### src/rtl/fetch_mem_unit_if.sv
// Request/ready bus between fetch_mem_unit (master) and an 8-bit memory (slave).
interface fetch_mem_unit_if #(
    parameter int ADDR_W = 8
);
    logic              mem_req;
    logic              mem_we;
    logic [ADDR_W-1:0] mem_addr;
    logic [7:0]        mem_wdata;
    logic [7:0]        mem_rdata;
    logic              mem_ready;

    modport master (
        output mem_req, mem_we, mem_addr, mem_wdata,
        input  mem_rdata, mem_ready
    );

    modport slave (
        input  mem_req, mem_we, mem_addr, mem_wdata,
        output mem_rdata, mem_ready
    );
endinterface

### src/rtl/fetch_mem_unit.sv
// PC/IR/TR/MDR owner that turns controller level strobes into one memory
// transaction at a time, tolerating wait states and flagging a timeout.
module fetch_mem_unit #(
    parameter int ADDR_W  = 8,
    parameter int TIMEOUT = 15
) (
    input  logic              clk,
    input  logic              rst,
    input  logic              memRead,
    input  logic              memWrite,
    input  logic              IorD,
    input  logic              IRld,
    input  logic              TRld,
    input  logic              MDRld,
    input  logic              pcWrite,
    input  logic              jmpSignal,
    input  logic [7:0]        wr_data,
    fetch_mem_unit_if.master  bus,
    output logic [7:0]        ins,
    output logic [7:0]        tr,
    output logic [7:0]        mdr,
    output logic [ADDR_W-1:0] pc,
    output logic              busy,
    output logic              err
);
    typedef enum logic [1:0] {IDLE, WAIT, ERR} state_t;

    typedef struct packed {
        logic ir;
        logic mdr;
        logic pcw;
        logic jmp;
    } pend_t;

    state_t            state;
    pend_t             pend;
    logic [7:0]        rdl;
    logic [7:0]        cnt;
    logic              start;
    logic              done;
    logic              rd_done;
    logic              expire;
    logic [7:0]        rdl_nxt;
    logic [12:0]       jmp_raw;
    logic [ADDR_W-1:0] pc_jmp;
    logic [ADDR_W-1:0] pc_inc;

    assign start   = (state == IDLE) && (memRead || memWrite);
    assign done    = (state == WAIT) && bus.mem_ready;
    assign rd_done = done && !bus.mem_we;
    assign expire  = (state == WAIT) && !bus.mem_ready && (cnt == 8'(TIMEOUT - 1));

    // Read data bypasses RDL so a same-cycle TRld or jump sees the new byte.
    assign rdl_nxt = rd_done ? bus.mem_rdata : rdl;
    assign jmp_raw = {ins[4:0], rdl_nxt};
    assign pc_jmp  = ADDR_W'(jmp_raw);
    assign pc_inc  = pc + ADDR_W'(1);

    assign busy = start || ((state == WAIT) && !bus.mem_ready) || (state == ERR);

    always_ff @(posedge clk or negedge rst) begin
        if (!rst) begin
            state         <= IDLE;
            pend          <= '0;
            pc            <= '0;
            ins           <= '0;
            tr            <= '0;
            mdr           <= '0;
            rdl           <= '0;
            cnt           <= '0;
            err           <= 1'b0;
            bus.mem_req   <= 1'b0;
            bus.mem_we    <= 1'b0;
            bus.mem_addr  <= '0;
            bus.mem_wdata <= '0;
        end else begin
            if (TRld)
                tr <= rdl_nxt;
            if (rd_done)
                rdl <= bus.mem_rdata;

            case (state)
                IDLE: begin
                    if (start) begin
                        bus.mem_addr  <= IorD ? ADDR_W'(tr) : pc;
                        bus.mem_wdata <= wr_data;
                        bus.mem_we    <= memWrite;
                        bus.mem_req   <= 1'b1;
                        pend          <= '{ir: IRld, mdr: MDRld, pcw: pcWrite, jmp: jmpSignal};
                        cnt           <= '0;
                        state         <= WAIT;
                    end else if (pcWrite) begin
                        pc <= jmpSignal ? pc_jmp : pc_inc;
                    end
                end
                WAIT: begin
                    if (bus.mem_ready) begin
                        if (pend.ir)
                            ins <= bus.mem_rdata;
                        if (pend.mdr)
                            mdr <= bus.mem_rdata;
                        if (pend.pcw)
                            pc <= pend.jmp ? pc_jmp : pc_inc;
                        bus.mem_req <= 1'b0;
                        bus.mem_we  <= 1'b0;
                        state       <= IDLE;
                    end else if (expire) begin
                        // Abort: nothing from this access is committed.
                        bus.mem_req <= 1'b0;
                        bus.mem_we  <= 1'b0;
                        err         <= 1'b1;
                        state       <= ERR;
                    end else begin
                        cnt <= cnt + 8'd1;
                    end
                end
                ERR: begin
                    state <= ERR;
                end
                default: state <= IDLE;
            endcase
        end
    end
endmodule

### src/flat_wrapper.sv
// flat-port wrapper written by rule: the top's interface ports become plain ports
module fetch_mem_unit_flat 
#(
    parameter int ADDR_W  = 8,
    parameter int TIMEOUT = 15
)
  (clk, rst, memRead, memWrite, IorD, IRld, TRld, MDRld, pcWrite, jmpSignal, wr_data, ins, tr, mdr, pc, busy, err, bus_mem_req, bus_mem_we, bus_mem_addr, bus_mem_wdata, bus_mem_rdata, bus_mem_ready);
  fetch_mem_unit_if #(.ADDR_W(ADDR_W)) bus_i ();
  input  logic clk;
  input  logic rst;
  input  logic memRead;
  input  logic memWrite;
  input  logic IorD;
  input  logic IRld;
  input  logic TRld;
  input  logic MDRld;
  input  logic pcWrite;
  input  logic jmpSignal;
  input  logic [7:0] wr_data;
  output logic [7:0] ins;
  output logic [7:0] tr;
  output logic [7:0] mdr;
  output logic [ADDR_W-1:0] pc;
  output logic busy;
  output logic err;
  output wire logic [$bits(bus_i.mem_req)-1:0] bus_mem_req;
  output wire logic [$bits(bus_i.mem_we)-1:0] bus_mem_we;
  output wire logic [$bits(bus_i.mem_addr)-1:0] bus_mem_addr;
  output wire logic [$bits(bus_i.mem_wdata)-1:0] bus_mem_wdata;
  input wire logic [$bits(bus_i.mem_rdata)-1:0] bus_mem_rdata;
  input wire logic [$bits(bus_i.mem_ready)-1:0] bus_mem_ready;
  assign bus_mem_req = bus_i.mem_req;
  assign bus_mem_we = bus_i.mem_we;
  assign bus_mem_addr = bus_i.mem_addr;
  assign bus_mem_wdata = bus_i.mem_wdata;
  assign bus_i.mem_rdata = bus_mem_rdata;
  assign bus_i.mem_ready = bus_mem_ready;
  fetch_mem_unit #(.ADDR_W(ADDR_W), .TIMEOUT(TIMEOUT)) u_core (.clk(clk), .rst(rst), .memRead(memRead), .memWrite(memWrite), .IorD(IorD), .IRld(IRld), .TRld(TRld), .MDRld(MDRld), .pcWrite(pcWrite), .jmpSignal(jmpSignal), .wr_data(wr_data), .bus(bus_i), .ins(ins), .tr(tr), .mdr(mdr), .pc(pc), .busy(busy), .err(err));
endmodule
### config.mk
export PLATFORM = asap7
export DESIGN_NAME = fetch_mem_unit_flat
export DESIGN_NICKNAME = d
export VERILOG_FILES = /design/src/rtl/fetch_mem_unit_if.sv /design/src/rtl/fetch_mem_unit.sv /design/src/flat_wrapper.sv
export SDC_FILE = /design/constraint.sdc
export NUM_CORES = 1
export LEC_CHECK = 0
export BUFFER_PORTS_ARGS = -buffer_cell BUFx4_ASAP7_75t_R
export CORE_ASPECT_RATIO = 0.75
export CORE_MARGIN = 2
export CORE_UTILIZATION = 30
export CORNER = WC
export DETAILED_ROUTE_END_ITERATION = 8
export GPL_TIMING_DRIVEN = 0
export PLACE_DENSITY = 0.53
export SYNTH_ARGS = -nofsm -noshare
export SYNTH_HDL_FRONTEND = slang
export SYNTH_SLANG_ARGS = --single-unit
export TNS_END_PERCENT = 1
### constraint.sdc
# times in ps, capacitances in fF
create_clock -name clk -period 390 [get_ports clk]
set_input_delay 58.5 -clock clk [delete_from_list [all_inputs] [get_ports clk]]
set_output_delay 58.5 -clock clk [all_outputs]
set_load 1 [all_outputs]
# Word level (Yosys, flattened, before mapping)
# Index checks and enable logic that the tools add are counted.
# op_classes
add_sub_neg	2
eq_ne	11
mux	23
n_bitwise	1
reduce_logical	20
# op_table
op	count
two-way mux 8 bit	11
one-hot mux 8 bit (2 select lines)	2
adder 8 x 1 -> 8 bit, second input constant	2
AND reduction 3 bit	4
!= test 2 bit, second input constant	5
== test 8 x 4 -> 1 bit, second input constant	1
two-way mux 2 bit	3
one-hot mux 2 bit (3 select lines)	1
logical AND 1 bit	5
AND reduction 5 bit	1
two-way mux 1 bit	4
!= test 2 x 1 -> 1 bit, second input constant	2
one-hot mux 1 bit (2 select lines)	2
AND reduction 2 bit	2
AND reduction 4 bit	1
logical OR 1 bit	3
!= test 3 x 2 -> 1 bit, second input constant	1
== test 2 x 1 -> 1 bit, second input constant	1
== test 2 bit, second input constant	1
zero test 1 bit	2
zero test 2 bit	1
nonzero test 2 bit	1
inverter 1 bit	1
# word_totals
regBits	73
inputBits	27
output_inout_bits	52
wordCells	73

# Longest topological paths before layout
# Gate-level depths: netlist of the first run.
# logic_depth
depth_word	8
mapped_depth	7
depth_no_buf	5

# Worst setup path after synthesis of the first run
# Ideal clock, no wire load.
# synth_path
kind	reg-to-reg
start	register u_core.state[0]
end	register u_core.cnt[4]
setup_time_ps	33.9
arrival_ps	382.6
t_required_ps	356.1
slack_ps	-26.5
stages_incl_launch_ff	6
path_buffers	1
synth_period_minus_slack_ps	416.5
path_cell_list	DFFASRHQNx1 BUFx2 OR5x1 OR3x1 XOR2x2 AND2x2
# synth_between
elab_chain_cells	5
word_cells_on_any_way	11
cone_classes	eq/ne (4); mux (1); reduce/logical (6)
# synth_lines
item	line_no	source
from (decl)	fetch_mem_unit.sv:35	state_t state;
from (signal assigned)	fetch_mem_unit.sv:63	state <= IDLE;
from (signal assigned)	fetch_mem_unit.sv:91	state <= WAIT;
from (signal assigned)	fetch_mem_unit.sv:106	state <= IDLE;
== test 2 x 1 -> 1 bit	fetch_mem_unit.sv:51, fetch_mem_unit.sv:82	
logical AND 1 bit (2 in a row)	fetch_mem_unit.sv:51	assign expire = (state == WAIT) && !bus.mem_ready && (cnt == 8'(TIMEOUT - 1));
!= test 2 bit (no line)	-	
AND reduction 4 bit (no line)	-	
to (signal assigned)	fetch_mem_unit.sv:114	cnt <= cnt + 8'd1;
to (decl)	fetch_mem_unit.sv:38	logic [7:0] cnt;
# Several ways; a longest one is shown, not always the timed one.
# A chain may end at the register's enable or synchronous reset.

# Worst setup path after layout of the first run
# layout_path
start	register u_core.state[0]
end	register u_core.ins[0]
# layout_between
elab_chain_cells	2
# layout_lines
item	line_no	source
== test 2 x 1 -> 1 bit	fetch_mem_unit.sv:82	case (state)
AND reduction 3 bit (no line)	-	
to (signal assigned)	fetch_mem_unit.sv:99	ins <= bus.mem_rdata;
to (decl)	fetch_mem_unit.sv:19	output logic [7:0] ins,
# No other way between the ends.

==> results of run 1 <==
==> power breakdown <==
group          switching (mW)  leakage, nW  total (mW)  internal [mW]
Combinational           0.222          464       0.490          0.267
Sequential             0.0547          174       0.337          0.282
Clock                  0.0618         27.3       0.113         0.0514
Total                   0.339          665       0.940          0.600
==> cells by family after synthesis <==
kind of cell | after synthesis
AO/OA/AOI/OAI | 93
XOR/XNOR | 3
buffers and inverters | 88
flip-flops | 73
other | 1
AND/OR/NAND/NOR | 114
==> worst max-delay path by stage <==
stage                         start            end  slack [ps]  cells after the start
finish              u_core.state[0]  u_core.ins[0]         -44                      6
detailed placement  u_core.state[0]  u_core.ins[5]         -40                      5
CTS                 u_core.state[0]           busy         -50                      6
floorplan           u_core.state[0]  u_core.cnt[4]         -14                      5
global placement    u_core.state[0]  u_core.ins[0]         -39                      5
global route        u_core.state[0]           busy         -61                      6
==> what timing repair did <==
item                                    in CTS  in global routing
endpoints found under the setup margin      38                 56
gates resized for setup                      7                  7
setup buffers                                8                  3
hold buffers                                 2                  8
pin swaps                                    2                  3
endpoints found under the hold margin        2                 15
cloned                                       0                  0
==> layout make-up <==
type,instances,area share [%]
multi-input combinational,210,30.36
clock inverter,4,0.4571
tap,84,3.491
clock buffer,11,1.849
sequential,73,39.43
tie,73,4.550
buffer,17,2.182
inverter,69,4.384
timing repair buffer,97,13.30
==> metal layers <==
layer / wire length (microns) / vias up / share of wire [%] / global-route usage [%]
M2: 550 / 2194 / 43 / 12.73
M7: 0 / - / 0 / 0
M3: 519 / 226 / 41 / 8.196
M4: 151 / 53 / 12 / 3.189
M5: 53 / 0 / 4.2 / 1.831
M6: 0 / 0 / 0 / 0
M1: - / 1501 / - / -
==> worst max-delay path: cells and delay by family, from the launching register on <==
kind | cells | cell delay [ps]
AND/OR/NAND/NOR | 2 | 124
buffers and inverters | 3 | 138
flip-flops | 1 | 106
AO/OA/AOI/OAI | 1 | 36
==> synth_stat cells, types with 4 or more instances <==
library cell | instances | area (sq um)
AND2x2 | 13 | 1.137
OA211x2 | 10 | 1.166
OR5x1 | 5 | 0.5832
OA31x2 | 4 | 0.8748
BUFx3 | 5 | 0.4374
AND3x1 | 18 | 1.575
INVx1 | 67 | 2.931
NOR2x1 | 36 | 3.149
NAND2x1 | 19 | 1.662
OR4x1 | 5 | 0.5103
OAI22x1 | 4 | 0.5832
BUFx2 | 13 | 0.9477
AO21x1 | 48 | 4.199
OAI21x1 | 5 | 0.5832
AOI21x1 | 6 | 0.6998
OR3x1 | 10 | 0.8748
OA21x2 | 9 | 0.9185
DFFASRHQNx1 | 73 | 27.67
==> flip-flops by register name (all words and copies together), names as in the netlist <==
name / cells
u_core.bus.mem_addr: 8
u_core.bus.mem_wdata: 8
u_core.cnt: 8
u_core.ins: 8
u_core.mdr: 8
u_core.pc: 8
u_core.rdl: 8
u_core.tr: 8
u_core.pend: 4
u_core.state: 2
u_core.bus.mem_req: 1
u_core.bus.mem_we: 1
u_core.err: 1
==> stage by stage <==
stage / utilization (%) / cell area (sq um)
2_1_floorplan: - / 56.29
6_report: 40.49 / 70.17
4_1_cts: 39.82 / 69.01
3_5_place_dp: 38.37 / 66.50
5_1_grt: 40.49 / 70.17
3_3_place_gp: 38.37 / 66.50
==> impl_metrics.ini, run 1 <==
[timing]
fin_hold_ws_ps = 11.66
max_freq_mhz = 2303
skew_ps = 6.697
hold_viol_final = 0
period_minus_slack_ps = 434.3
drv_slew = 0
final-setup-viol-count = 34
rsz0062_at_grt = yes
final.setup.tns_ps = -1082
tightest_slew_ps = 283.4
relSlewSlack_pct = 11.44
setup_slack_ps = -44.27
period_share_pct = 111.4

[flow_run]
drv_cap = 0

[layout]
finalNonFillerCells = 638
num_antenna_cells = 0
regArea_sq_um = 27.67
nets = 577
drive_gt1_share_pct = 32.85
syn2layout_area_growth_pct = 32.23
multi_input_area_sq_um = 21.30
final_cell_mix = 84 x BUFx4, 73 x DFFASRHQNx1, 73 x TIEHIx1
fillCellCount = 896
final_common_cell = BUFx4

[route]
drt_iter0_markers = 96
totalWireLength_microns = 1274
routed_via_density = 6.229
wl_per_cell_microns = 1.997
dr_total_vias = 3974
drc = 0
dr.pass1.iters = 3
ant_nets = 0

[setup_path]
ff2ff_path_depth = 6
path_cells = BUFx6f, BUFx2, OR3x1, NOR2x1, BUFx3, AO21x1
r2r-start = u_core.state[0]
crit_path_max_fanout = 10
start_kind = flop
slowest_stage = DFFASRHQNx1
arrival_ps = 500
cpPeakStageDelay_ps = 106
setup.worst_path.end_class = flop
r2r_end = u_core.ins[0]
crit_type = reg -> reg
cp.required_ps = 456
reg2reg_slack_ps = -44

[hold_path]
min_path_cells = 2
min_delay_worst_endpoint = u_core.tr[4]
min_from = TRld
hp-class = in -> reg

[clocking]
cts_buffers = 9
clk_latency_ps = 93
htree_levels = 3
root_buffer = BUFx4
path_clk_slew_ps = 36
clockBufferDepth = 2
cts.sinks = 73
tritoncts = built

[yosys]
synthAdderAreaFrac_pct = 0
yosysWarnings = 1
synth_area_sq_um = 53.07
synth.avg_cell_area_sq_um = 0.1427
seq_area_frac_synth_pct = 52.14
synth-xor-area-share_pct = 0.9066
synthFlopType = DFFASRHQNx1
synth_comb_area_leader = simple AND/OR/NAND/NOR gates
ys_types = 32
synthCells = 372
synth-async-reset-ratio_pct = 100.0
synth_compound_area_share_pct = 18.79
synth_simple_gate_area_share_pct = 19.42
ys_seq_elements = 73

[global_route]
grt_pass1_wl_microns = 1970
grt_max_degree = 74
grtUsageTotal_pct = 5.204
grt_overflow = 0
first_global_vias = 3578

[pwr]
p_per_area_nw_per_um2 = 13390
p_leak_nw = 665.5
fin_total_pwr_mw = 0.9399
vdd_drop_max_mv = 4.084

[place]
gp_congestion = 0.5517
dp.cells = 604
hpwl_microns = 980.7
pre_cts_ws_ps = -40.09
portBuffers = 76

[die]
rows = 42
start_util_pct = 30.62
die_width_microns = 19.36
dieArea_sq_um = 300.4
io_pins = 79
core_sq_um = 173.3
die_h_microns = 15.52

[run_status]
status = finished, violations left
violations = negative setup slack
(Power assumes the default switching activity.)
==> inputs of run 2 (changes only) <==
==> constraint.sdc (replaced) <==
# times in ps, capacitances in fF
create_clock -name clk -period 390 [get_ports clk]
set_input_delay 97.5 -clock clk [delete_from_list [all_inputs] [get_ports clk]]
set_output_delay 97.5 -clock clk [all_outputs]
set_load 1 [all_outputs]
==> run 2 against run 1 <==
Compared with the run above:
- the flow still finishes with violations (negative setup slack)
- sequential share of layout area fell by 0.090 points
- register-to-register slack worse by 15 ps
- worst hold slack better by 31 ps
- critical path type is now reg -> out
- largest power group unchanged
==> impl_metrics.ini, run 2 (same netlist as run 1, synthesis figures left out) <==
[pwr]
p_sw_mw = 0.3452
pwr-share-seq_pct = 35.5
p_per_area_nw_per_um2 = 13610
vdd_drop_max_mv = 4.121
p_comb_share_pct = 52.7
clockPowerShare_pct = 11.8
p_int_mw = 0.6114
p_leak_nw = 681.2
swShare_pct = 36.06

[timing]
final-setup-viol-count = 35
hold_viol_final = 0
period_share_pct = 120.5
relSlewSlack_pct = 11.75
period_minus_slack_ps = 469.8
max_freq_mhz = 2128
drv_slew = 0
final.setup.tns_ps = -762.8
tightest_slew_ps = 282.4
setup_slack_ps = -79.83
skew_ps = 6.266
rsz0062_at_grt = yes

[run_status]
violations = negative setup slack
status = finished, violations left

[route]
dr_total_vias = 3900
totalWireLength_microns = 1275
drc = 0
ant_nets = 0
routed_via_density = 6.220
wl_per_cell_microns = 2.033
dr.pass1.iters = 4
drt_iter0_markers = 97

[die]
start_util_pct = 30.62
dieArea_sq_um = 300.4
die_h_microns = 15.52
rows = 42
die_width_microns = 19.36
io_pins = 79
core_sq_um = 173.3

[layout]
final_cell_mix = 75 x BUFx4, 73 x DFFASRHQNx1, 73 x TIEHIx1
drive_gt1_share_pct = 33.33
finalNonFillerCells = 627
syn2layout_area_growth_pct = 32.53
fillCellCount = 901
final_common_cell = BUFx4
num_antenna_cells = 0
final_cell_area_sq_um = 70.33
nets = 566
final_core_util_pct = 40.59

[clocking]
root_buffer = BUFx4
htree_levels = 3
hold_buffers = 0
clk_latency_ps = 93
cts_buffers = 9
cts.sinks = 73
tritoncts = built
clockBufferDepth = 2
path_clk_slew_ps = 36

[global_route]
grt_pass1_wl_microns = 1978
grtUsageTotal_pct = 5.227
first_global_vias = 3587
grt_max_degree = 74
grt_overflow = 0

[setup_path]
start_kind = flop
cp.required_ps = 293
crit_type = reg -> out
setup.worst_path.end_class = output port
crit_path_max_fanout = 2
arrival_ps = 372

[flow_run]
drv_cap = 0

[hold_path]
hp-class = in -> reg

[place]
portBuffers = 76
gp_congestion = 0.5517
hpwl_microns = 980.7
pre_cts_ws_ps = -60.47
placed_cell_area_sq_um = 66.50
dp.cells = 604
[run 2: critical path: stages, from the launching register on]
cell,delay (ps)
DFFASRHQNx1,105
BUFx6f,37
OR3x2,55
OAI21x1,18
NOR2x1,20
INVx1,16
BUFx4f,26
[run 2: power groups by stage]
stage | Sequential, mW | Clock, mW | Combinational [mW]
after floorplan | 0.333 | 0 | 0.308
after global placement | 0.341 | 0 | 0.464
after detailed placement | 0.342 | 0 | 0.466
after CTS | 0.339 | 0.116 | 0.499
after global routing | 0.345 | 0.122 | 0.535
final | 0.340 | 0.113 | 0.505
[run 2: layout make-up]
cell class	count	area, sq um	area share [%]
Tie cell	73	3.193	4.540
Timing Repair Buffer	86	8.923	12.69
Inverter	69	3.237	4.602
Buffer	17	1.808	2.570
Sequential cell	73	27.67	39.34
Clock buffer	11	1.298	1.845
Tap cell	84	2.449	3.483
Multi-Input combinational cell	210	21.43	30.47
Clock inverter	4	0.3208	0.4561
[run 2: repair_timing]
item	CTS	global route
setup endpoints to repair	45	66
pin swaps	21	7
resized for setup	38	16
setup buffers	7	3
[run 2: per-stage QoR]
stage | hold WS [ps] | total power [mW]
after detailed placement | 83.29 | 0.8079
after global placement | 82.16 | 0.8052
after CTS | 37.66 | 0.9545
final | 42.79 | 0.9572
after global routing | 32.37 | 1.002
after floorplan | 69.25 | 0.6414
[run 2: path summary, 6_finish.rpt]
check,from,endpoint,slack (ps),depth (start not counted)
worst max-delay path,u_core.state[0],busy,-80,6
worst min-delay path,IRld,u_core.pend[3],43,2
worst max register to register,u_core.state[0],u_core.cnt[4],-59,7
worst min register to register,u_core.err,u_core.err,82,1
max in group asynchronous,rst,u_core.pc[2],258,1
min in group asynchronous,rst,u_core.bus.mem_wdata[6],51,1
[run 2: per-layer routing]
layer	up-vias	global-route usage, %	routed length, microns
M4	52	3.189	148
M2	2148	12.73	547
M6	0	0	0
M5	0	1.831	53
M1	1479	-	-
M3	221	8.295	525
M7	-	0	0
==> inputs of run 3 (changes only) <==
- PLACE_DENSITY: 0.53 -> 0.6
==> run 3 against run 2 <==
Compared with the run above:
- the flow still finishes with violations (negative setup slack)
- first-iteration DRC count grew 18%
- clock-buffer cell count grew 4
- register-to-register slack is essentially flat
- combinational power shrank 1%
- critical path type unchanged
- largest cell class unchanged
- largest power group unchanged
==> impl_metrics.ini, run 3 (same netlist as run 1, synthesis figures left out) <==
[run_status]
status = finished, violations left
violations = negative setup slack

[route]
routed_via_density = 6.329
dr_total_vias = 3962
wl_m3_microns = 519
ant_nets = 0
wl_m4_microns = 154
drt_iter0_markers = 114
dr.pass1.iters = 4
totalWireLength_microns = 1292
drc = 0
routedLengthm2_microns = 552
wl_per_cell_microns = 2.064

[layout]
final_core_util_pct = 40.51
final_cell_mix = 75 x BUFx4, 73 x DFFASRHQNx1, 73 x TIEHIx1
num_antenna_cells = 0
syn2layout_area_growth_pct = 32.28
nets = 564
final_common_cell = BUFx4
drive_gt1_share_pct = 32.10

[setup_path]
cp.required_ps = 293
path_cells = BUFx6f, OR3x2, OAI21x1, NOR2x1, INVx1, BUFx4f
slowest_stage = DFFASRHQNx1
crit_type = reg -> out
cpPeakStageDelay_ps = 104
start_kind = flop
setup.worst_path.end_class = output port
crit_path_max_fanout = 2
ff2ff_path_depth = 7
arrival_ps = 370

[timing]
skew_ps = 5.675
relSlewSlack_pct = 13.78
final-setup-viol-count = 53
period_minus_slack_ps = 467.8
rsz0062_at_grt = yes
max_freq_mhz = 2138
setup_slack_ps = -77.78
period_share_pct = 119.9
drv_slew = 0
tightest_slew_ps = 275.9
hold_viol_final = 0

[global_route]
grt_max_degree = 74
grt_overflow = 0
grtUsageTotal_pct = 5.266
first_global_vias = 3614
grt_pass1_wl_microns = 1983

[die]
start_util_pct = 30.62
io_pins = 79
die_h_microns = 15.52
dieArea_sq_um = 300.4
core_sq_um = 173.3
die_width_microns = 19.36
rows = 42

[clocking]
hold_buffers = 0
tritoncts = built
cts.sinks = 73
cts_buffers = 9
path_clk_slew_ps = 33
root_buffer = BUFx4
clk_latency_ps = 92
clockBufferDepth = 2
htree_levels = 3

[place]
gp_congestion = 0.5413
portBuffers = 76
pre_cts_ws_ps = -59.93
hpwl_microns = 995.1

[pwr]
p_leak_nw = 680.6
vdd_drop_max_mv = 4.381
p_per_area_nw_per_um2 = 13750

[hold_path]
hp-class = in -> reg
min_path_cells = 2

[flow_run]
drv_cap = 0
[run 3: where the power goes]
group / switching (mW) / leakage, nW / internal, mW
Combinational: 0.226 / 473 / 0.274
Sequential: 0.0561 / 174 / 0.283
Clock: 0.0578 / 33.4 / 0.0687
[run 3: area by class of cell]
cell class	instances	area [sq um]
flip-flops and latches	73	27.67
fillers	865	103.1
plain buffers	17	1.866
inverters	69	3.222
well taps	84	2.449
repair buffers	84	8.792
tie cells	73	3.193
clock buffers	15	1.866
clock inverters	1	0.07290
multi-input cells	210	21.07
[run 3: critical path, delay by kind of cell (launching register included)]
kind / cells / cell delay (ps)
AO/OA/AOI/OAI: 1 / 18
flip-flops: 1 / 104
buffers and inverters: 3 / 81
AND/OR/NAND/NOR: 2 / 74
[run 3: per-layer routing]
metal  global-route usage [%]  part of all wire, %  vias to the layer above
M1                          -                    -                     1476
M2                      12.77                   43                     2164
M3                      8.285                   40                      267
M4                      3.189                   12                       55
M5                      2.030                  5.0                        0
M6                          0                    0                        0
M7                          0                    0                        -
[run 3: path summary, 6_finish.rpt]
kind | startpoint | end | slack (ps)
min reg2reg | u_core.err | u_core.err | 81
max in group asynchronous | rst | u_core.ins[2] | 261
max | u_core.state[0] | busy | -78
min | MDRld | u_core.pend[2] | 45
max reg2reg | u_core.state[0] | u_core.cnt[4] | -59
min in group asynchronous | rst | u_core.bus.mem_addr[2] | 51
[run 3: stage by stage]
step           instances  hold WS [ps]  setup TNS [ps]  total power [mW]  instance area [sq um]
3_3_place_gp         604         81.66           -1299            0.8037                  66.50
3_5_place_dp         604         83.25           -1364            0.8089                  66.50
5_1_grt              626         35.99           -1499             1.008                  70.20
6_report             626         44.94           -1039            0.9652                  70.20
4_1_cts              625         39.34           -1045            0.9630                  69.74
2_1_floorplan        444         69.25          -27.65            0.6414                  56.29
[run 3: repair_timing]
action	4_1_cts	5_1_grt
gates cloned	0	0
pin swaps	22	6
setup buffers	7	1
resized for setup	34	17
endpoints found under the setup margin	48	64
